$ cat src/rtl/axi_lite_slave_regfile.sv
// AXI-lite target holding NREGS 64-bit registers with independent write/read FSMs.
// Define AXI_LITE_REGFILE_PROT_CHECK_EN to reject unprivileged access to the upper half.
module axi_lite_slave_regfile #(
    parameter int          NREGS     = 16,
    parameter logic [63:0] BASE_ADDR = 64'h0
) (
    input  logic        aclk,
    input  logic        arst_n,
    input  logic [63:0] s2m_aw_addr,
    input  logic        s2m_aw_valid,
    input  logic [3:0]  s2m_aw_id,
    input  logic [2:0]  s2m_aw_prot,
    output logic        s2m_aw_ready,
    input  logic [63:0] s2m_wdata,
    input  logic        s2m_wvalid,
    input  logic [8:0]  s2m_wstrb,
    output logic        s2m_wready,
    output logic        s2m_bvalid,
    output logic [3:0]  s2m_bid,
    output logic [1:0]  s2m_bresp,
    input  logic        s2m_bready,
    input  logic [63:0] s2m_ar_addr,
    input  logic        s2m_ar_valid,
    input  logic [3:0]  s2m_ar_id,
    input  logic [2:0]  s2m_ar_prot,
    output logic        s2m_ar_ready,
    output logic [63:0] s2m_rdata,
    output logic        s2m_rvalid,
    output logic [3:0]  s2m_rid,
    output logic [1:0]  s2m_rresp,
    input  logic        s2m_rready
);

    localparam int          IW   = $clog2(NREGS);
    localparam logic [63:0] SPAN = 64'(NREGS) << 3;

    typedef enum logic { WR_IDLE, WR_RESP } wr_state_t;
    typedef enum logic { RD_IDLE, RD_RESP } rd_state_t;

    // Returns {error, register index}.
    function automatic logic [IW:0] decode(
        input logic [63:0] addr,
        input logic [2:0]  prot
    );
        logic [63:0] off;
        logic        err;
        off = addr - BASE_ADDR;
        err = (addr < BASE_ADDR) || (off >= SPAN);
`ifdef AXI_LITE_REGFILE_PROT_CHECK_EN
        err = err || (off[IW+2] && !prot[0]);
`else
        err = err || (prot[0] && 1'b0);
`endif
        return {err, off[IW+2:3]};
    endfunction

    logic [63:0] regs [NREGS];

    wr_state_t   wr_state, wr_state_n;
    logic        aw_held, aw_held_n;
    logic        w_held, w_held_n;
    logic [63:0] aw_addr_q;
    logic [3:0]  aw_id_q;
    logic [2:0]  aw_prot_q;
    logic [63:0] wdata_q;
    logic [7:0]  wstrb_q;
    logic        aw_ready_n, w_ready_n;
    logic        bvalid_n;
    logic [3:0]  bid_n;
    logic [1:0]  bresp_n;

    logic        aw_hs, w_hs, aw_have, w_have, commit;
    logic [63:0] wa, wd;
    logic [7:0]  ws;
    logic [3:0]  wid;
    logic [2:0]  wp;
    logic        w_err;
    logic [IW-1:0] w_idx;

    rd_state_t   rd_state, rd_state_n;
    logic        ar_ready_n, rvalid_n;
    logic [63:0] rdata_n;
    logic [3:0]  rid_n;
    logic [1:0]  rresp_n;
    logic        ar_hs, r_err;
    logic [IW-1:0] r_idx;

    logic unused;
    assign unused = ^{s2m_wstrb[8], s2m_aw_prot[2:1], s2m_ar_prot[2:1]};

    // A beat completing this cycle is used directly, so the commit needs no extra cycle.
    assign aw_hs   = s2m_aw_valid & s2m_aw_ready;
    assign w_hs    = s2m_wvalid & s2m_wready;
    assign aw_have = aw_held | aw_hs;
    assign w_have  = w_held | w_hs;
    assign commit  = (wr_state == WR_IDLE) & aw_have & w_have;
    assign wa      = aw_hs ? s2m_aw_addr : aw_addr_q;
    assign wid     = aw_hs ? s2m_aw_id : aw_id_q;
    assign wp      = aw_hs ? s2m_aw_prot : aw_prot_q;
    assign wd      = w_hs ? s2m_wdata : wdata_q;
    assign ws      = w_hs ? s2m_wstrb[7:0] : wstrb_q;
    assign {w_err, w_idx} = decode(wa, wp);

    assign ar_hs = s2m_ar_valid & s2m_ar_ready;
    assign {r_err, r_idx} = decode(s2m_ar_addr, s2m_ar_prot);

    always_comb begin
        wr_state_n = wr_state;
        aw_held_n  = aw_held;
        w_held_n   = w_held;
        aw_ready_n = s2m_aw_ready;
        w_ready_n  = s2m_wready;
        bvalid_n   = s2m_bvalid;
        bid_n      = s2m_bid;
        bresp_n    = s2m_bresp;
        unique case (wr_state)
            WR_IDLE: begin
                if (commit) begin
                    wr_state_n = WR_RESP;
                    aw_held_n  = 1'b0;
                    w_held_n   = 1'b0;
                    aw_ready_n = 1'b0;
                    w_ready_n  = 1'b0;
                    bvalid_n   = 1'b1;
                    bid_n      = wid;
                    bresp_n    = w_err ? 2'b10 : 2'b00;
                end else begin
                    aw_held_n  = aw_have;
                    w_held_n   = w_have;
                    aw_ready_n = !aw_have;
                    w_ready_n  = !w_have;
                end
            end
            WR_RESP: begin
                if (s2m_bready) begin
                    wr_state_n = WR_IDLE;
                    aw_ready_n = 1'b1;
                    w_ready_n  = 1'b1;
                    bvalid_n   = 1'b0;
                end
            end
            default: wr_state_n = WR_IDLE;
        endcase
    end

    always_comb begin
        rd_state_n = rd_state;
        ar_ready_n = s2m_ar_ready;
        rvalid_n   = s2m_rvalid;
        rdata_n    = s2m_rdata;
        rid_n      = s2m_rid;
        rresp_n    = s2m_rresp;
        unique case (rd_state)
            RD_IDLE: begin
                ar_ready_n = 1'b1;
                if (ar_hs) begin
                    rd_state_n = RD_RESP;
                    ar_ready_n = 1'b0;
                    rvalid_n   = 1'b1;
                    rdata_n    = r_err ? 64'h0 : regs[r_idx];
                    rid_n      = s2m_ar_id;
                    rresp_n    = r_err ? 2'b10 : 2'b00;
                end
            end
            RD_RESP: begin
                if (s2m_rready) begin
                    rd_state_n = RD_IDLE;
                    ar_ready_n = 1'b1;
                    rvalid_n   = 1'b0;
                end
            end
            default: rd_state_n = RD_IDLE;
        endcase
    end

    always_ff @(posedge aclk or negedge arst_n) begin
        if (!arst_n) begin
            wr_state     <= WR_IDLE;
            aw_held      <= 1'b0;
            w_held       <= 1'b0;
            aw_addr_q    <= '0;
            aw_id_q      <= '0;
            aw_prot_q    <= '0;
            wdata_q      <= '0;
            wstrb_q      <= '0;
            s2m_aw_ready <= 1'b0;
            s2m_wready   <= 1'b0;
            s2m_bvalid   <= 1'b0;
            s2m_bid      <= '0;
            s2m_bresp    <= '0;
        end else begin
            wr_state     <= wr_state_n;
            aw_held      <= aw_held_n;
            w_held       <= w_held_n;
            s2m_aw_ready <= aw_ready_n;
            s2m_wready   <= w_ready_n;
            s2m_bvalid   <= bvalid_n;
            s2m_bid      <= bid_n;
            s2m_bresp    <= bresp_n;
            if (aw_hs) begin
                aw_addr_q <= s2m_aw_addr;
                aw_id_q   <= s2m_aw_id;
                aw_prot_q <= s2m_aw_prot;
            end
            if (w_hs) begin
                wdata_q <= s2m_wdata;
                wstrb_q <= s2m_wstrb[7:0];
            end
        end
    end

    always_ff @(posedge aclk or negedge arst_n) begin
        if (!arst_n) begin
            rd_state     <= RD_IDLE;
            s2m_ar_ready <= 1'b0;
            s2m_rvalid   <= 1'b0;
            s2m_rdata    <= '0;
            s2m_rid      <= '0;
            s2m_rresp    <= '0;
        end else begin
            rd_state     <= rd_state_n;
            s2m_ar_ready <= ar_ready_n;
            s2m_rvalid   <= rvalid_n;
            s2m_rdata    <= rdata_n;
            s2m_rid      <= rid_n;
            s2m_rresp    <= rresp_n;
        end
    end

    always_ff @(posedge aclk or negedge arst_n) begin
        if (!arst_n) begin
            for (int i = 0; i < NREGS; i++) regs[i] <= '0;
        end else if (commit && !w_err) begin
            for (int k = 0; k < 8; k++) begin
                if (ws[k]) regs[w_idx][8*k +: 8] <= wd[8*k +: 8];
            end
        end
    end

endmodule

$ cat config.mk
export PLATFORM = asap7
export DESIGN_NAME = axi_lite_slave_regfile
export DESIGN_NICKNAME = d
export VERILOG_FILES = /design/src/rtl/axi_lite_slave_regfile.sv
export SDC_FILE = /design/constraint.sdc
export NUM_CORES = 2
export LEC_CHECK = 0
export ABC_AREA = 0
export BUFFER_PORTS_ARGS = -buffer_cell BUFx2_ASAP7_75t_R
export CAP_MARGIN = 20
export CORE_ASPECT_RATIO = 0.7
export CORE_MARGIN = 2
export CORE_UTILIZATION = 50
export CORNER = BC
export CTS_CLUSTER_DIAMETER = 25
export CTS_CLUSTER_SIZE = 20
export DETAILED_ROUTE_END_ITERATION = 12
export MAX_ROUTING_LAYER = M5
export PLACE_DENSITY = 0.78
export SETUP_SLACK_MARGIN = 30.0
export SLEW_MARGIN = 25
export SYNTH_ARGS = -nofsm -noshare
export SYNTH_HDL_FRONTEND = slang
export SYNTH_SLANG_ARGS = --single-unit
$ cat constraint.sdc
# times in ps, capacitances in fF
create_clock -name aclk -period 550 [get_ports aclk]
set_clock_uncertainty 20 [all_clocks]
set_input_delay 27.5 -clock aclk [delete_from_list [all_inputs] [get_ports aclk]]
set_output_delay 27.5 -clock aclk [all_outputs]
set_load 5 [all_outputs]
==> run summary <==
Clock Tree Buf Depth: 3
Synth cell types: 34
DRT M2 WL: 8436 um
Final #Nets: 8975
Final period util: 0.8883
Setup CP Type: reg -> reg
row count: 138
minimum clock period: 488.5 ps
gr ovfl total: 0
post-synthesis cell count: 7065
core area: 1992 sq um
CP startpoint kind: register
routed wl M4: 5717 um
GP Congestion: 0.6640
synthesis-to-finish area growth: 13.16%
final slew viol count: 0
R2R Path End: regs[357]
Post-Layout Inst Area: 1135 sq um
CP max FO: 86
DR vias/cell: 8.904
DRT Pass-1 Iters: 7
sequential area share after synthesis: 0.4702
Routed WL: 28350 um
Max-cap violations: 0
WHS Path Cells: 8
Syn Area/Cell: 0.1420 sq um
drt initial violations: 2781
Hold Path End: aw_addr_q[43]
Util after Layout: 0.5698
full die area: 2386 sq um
Ys Warns: 1
Die H: 41.47 um
HPWL Detailed: 17420 um
vias: 81700
Diodes inserted: 0
Post-DP Area: 1057 sq um
Critical path origin: s2m_wready
Mapped Area: 1003 sq um
M3 wire len: 13280 um
Register Area: 471.6 sq um
Worst setup EP type: register
I/O pin cnt: 303
RSZ-0062 raised after global routing: no
WL per Instance: 3.090 um
worst skew pair latency: 87 ps
P_leak: 623.1 nW
multi-input logic area: 440.6 sq um
outcome: complete, no violations
drt drc: 0
Peak VDD IR: 4.693 mV
fillers: 9354
first-pass GRT wire length: 41580 um
Fmax: 2047 MHz
Tot GR Track Use: 0.1779
clock tree root buffer cell: BUFx16f
WHS: 10.13 ps
worst endpoint required time: 599 ps
post-route ant nets: 0
Initial Util: 0.5035
non-filler instance count after layout: 9175
clock-pin slew on the worst setup and hold paths: 16 ps
vias in the first global route: 70220
number of I/O port buffers: 287
PwrDens: 7428 nW/um^2
Rel. slew slack: 0.1789
CTS tree: done
# setup viols final: 0
Placed Cells: 8478
worst reg2reg path depth: 8
largest net degree at the start of global routing: 130
Sink Count: 1244
Final Hold Viols: 0
Synth Register Bits: 1244
H-tree depth: 3
total CTS buffers: 72
RR Startpoint: s2m_wready
CP Data Arrival Time: 537 ps
R2R setup slack: 61 ps
hold_sp: s2m_aw_addr[43]
Worst Hold Class: in -> reg
share of layout cells above drive strength 1: 0.2746
Worst Tran Pin Value: 262.7 ps
Setup TNS Final: 0 ps
die width: 57.53 um
## critical path, stage by stage, from the launching register on
cell	delay, ps
DFFASRHQNx1	48
INVx1	9
BUFx3	26
NAND2x2	33
AO221x1	59
OR5x2	84
BUFx6f	34
OR4x1	54
OA21x2	14
## worst max path at each step
stage                 endpoint  cells after the start  slack (ps)
CTS                  regs[685]                      9          99
global placement    regs[1023]                      9         109
finish               regs[357]                      8          61
global route         regs[357]                      8          64
floorplan            regs[760]                     10         260
detailed placement   regs[492]                      9         105
## cell usage after synthesis
cell | count | share of area
INVx4 | 2 | 0.00017
AOI221x1 | 1 | 0.00020
BUFx3 | 95 | 0.0083
AOI21x1 | 459 | 0.053
OA21x2 | 648 | 0.066
AO21x1 | 87 | 0.0076
OA22x2 | 3 | 0.00044
AND3x1 | 131 | 0.011
NAND2x1 | 650 | 0.057
DFFASRHQNx1 | 1244 | 0.47
BUFx6f | 4 | 0.00058
NOR2x1 | 150 | 0.013
AND5x2 | 2 | 0.00058
AND5x1 | 448 | 0.052
AND4x1 | 44 | 0.0045
AOI22x1 | 12 | 0.0017
TIEHIx1 | 1 | 0.000044
OA211x2 | 520 | 0.060
AND2x2 | 23 | 0.0020
OAI22x1 | 66 | 0.0096
TIELOx1 | 1 | 0.000044
BUFx2 | 595 | 0.043
OAI21x1 | 9 | 0.0010
OR5x1 | 6 | 0.00070
AO221x1 | 1 | 0.00015
INVx1 | 878 | 0.038
OR4x1 | 663 | 0.067
AO211x2 | 4 | 0.00093
AO22x1 | 1 | 0.00013
OR2x2 | 9 | 0.00079
NAND2x2 | 2 | 0.00029
AND4x2 | 41 | 0.0048
AO32x1 | 1 | 0.00012
OR3x1 | 264 | 0.023
## placed cells by master (no fill, tap or decap), types with 5 or more instances in the layout
| cell | synthesis | final |
|---|---|---|
| NOR2x1 | 150 | 150 |
| AOI21x1 | 459 | 459 |
| INVx1 | 878 | 875 |
| BUFx24 | 0 | 63 |
| AND5x1 | 448 | 448 |
| NAND2x1 | 650 | 650 |
| OA211x2 | 520 | 520 |
| BUFx6f | 4 | 57 |
| OR2x2 | 9 | 9 |
| OR4x1 | 663 | 662 |
| AND4x2 | 41 | 41 |
| AND4x1 | 44 | 44 |
| OA21x2 | 648 | 648 |
| OR3x1 | 264 | 264 |
| INVx8 | 0 | 5 |
| DFFASRHQNx1 | 1244 | 1244 |
| BUFx16f | 0 | 15 |
| BUFx3 | 95 | 101 |
| OAI21x1 | 9 | 9 |
| AND2x2 | 23 | 23 |
| OAI22x1 | 66 | 66 |
| AO21x1 | 87 | 87 |
| AOI22x1 | 12 | 12 |
| BUFx2 | 595 | 896 |
| AND3x1 | 131 | 130 |
| TIEHIx1 | 1 | 1244 |
## per-stage QoR
step	total power, mW	setup slack [ps]
floorplan	4.704	259.7
global placement	5.201	108.6
detailed placement	5.231	105.2
CTS	8.308	98.92
global route	8.583	64.16
finish	8.431	61.46
## registers in the layout, indices dropped and copies added (netlist names), 4 cells and up
register,count
regs,1024
s2m_rdata,64
wdata_q,64
aw_addr_q,61
wstrb_q,8
aw_id_q,4
s2m_bid,4
s2m_rid,4
## cells by family (layout without fill, tap and decap cells)
group | after synthesis | after routing | share of synthesized area
AND/OR/NAND/NOR | 2433 | 2433 | 0.2374
AO/OA/AOI/OAI | 1812 | 1812 | 0.2017
buffers and inverters | 1574 | 2024 | 0.09058
flip-flops | 1244 | 1244 | 0.4702
other | 2 | 1246 | 0.00008722
## power breakdown
| group | internal (mW) | switching [mW] | total (mW) |
|---|---|---|---|
| logic | 0.728 | 1.91 | 2.64 |
| clock network | 1.70 | 1.24 | 2.93 |
| registers | 2.74 | 0.118 | 2.86 |
| total | 5.17 | 3.26 | 8.43 |
## metal layers
layer | global-route usage | part of all wire | up-vias
M1 | - | - | 27440
M2 | 0.3335 | 0.30 | 44180
M3 | 0.2635 | 0.47 | 9338
M4 | 0.05107 | 0.20 | 746
M5 | 0.02540 | 0.032 | 0
M6 | - | 0 | 0
M7 | - | 0 | -
## what timing repair did
action | in CTS | in global routing
hold endpoints to repair | 1071 | 0
setup buffers | 0 | 0
resized for setup | 0 | 0
setup endpoints to repair | 0 | 0
hold buffers | 613 | 0
## final cells by class
cell class              count  share of cell area
clock buffers              72             0.02682
multi-input cells        4245              0.3882
clock inverters             8            0.001696
well taps                 416             0.01069
flip-flops and latches   1244              0.4155
tie cells                1246             0.04802
inverters                 880             0.03406
repair buffers           1064             0.07502
Note: power is estimated with default switching activity, not from simulation.
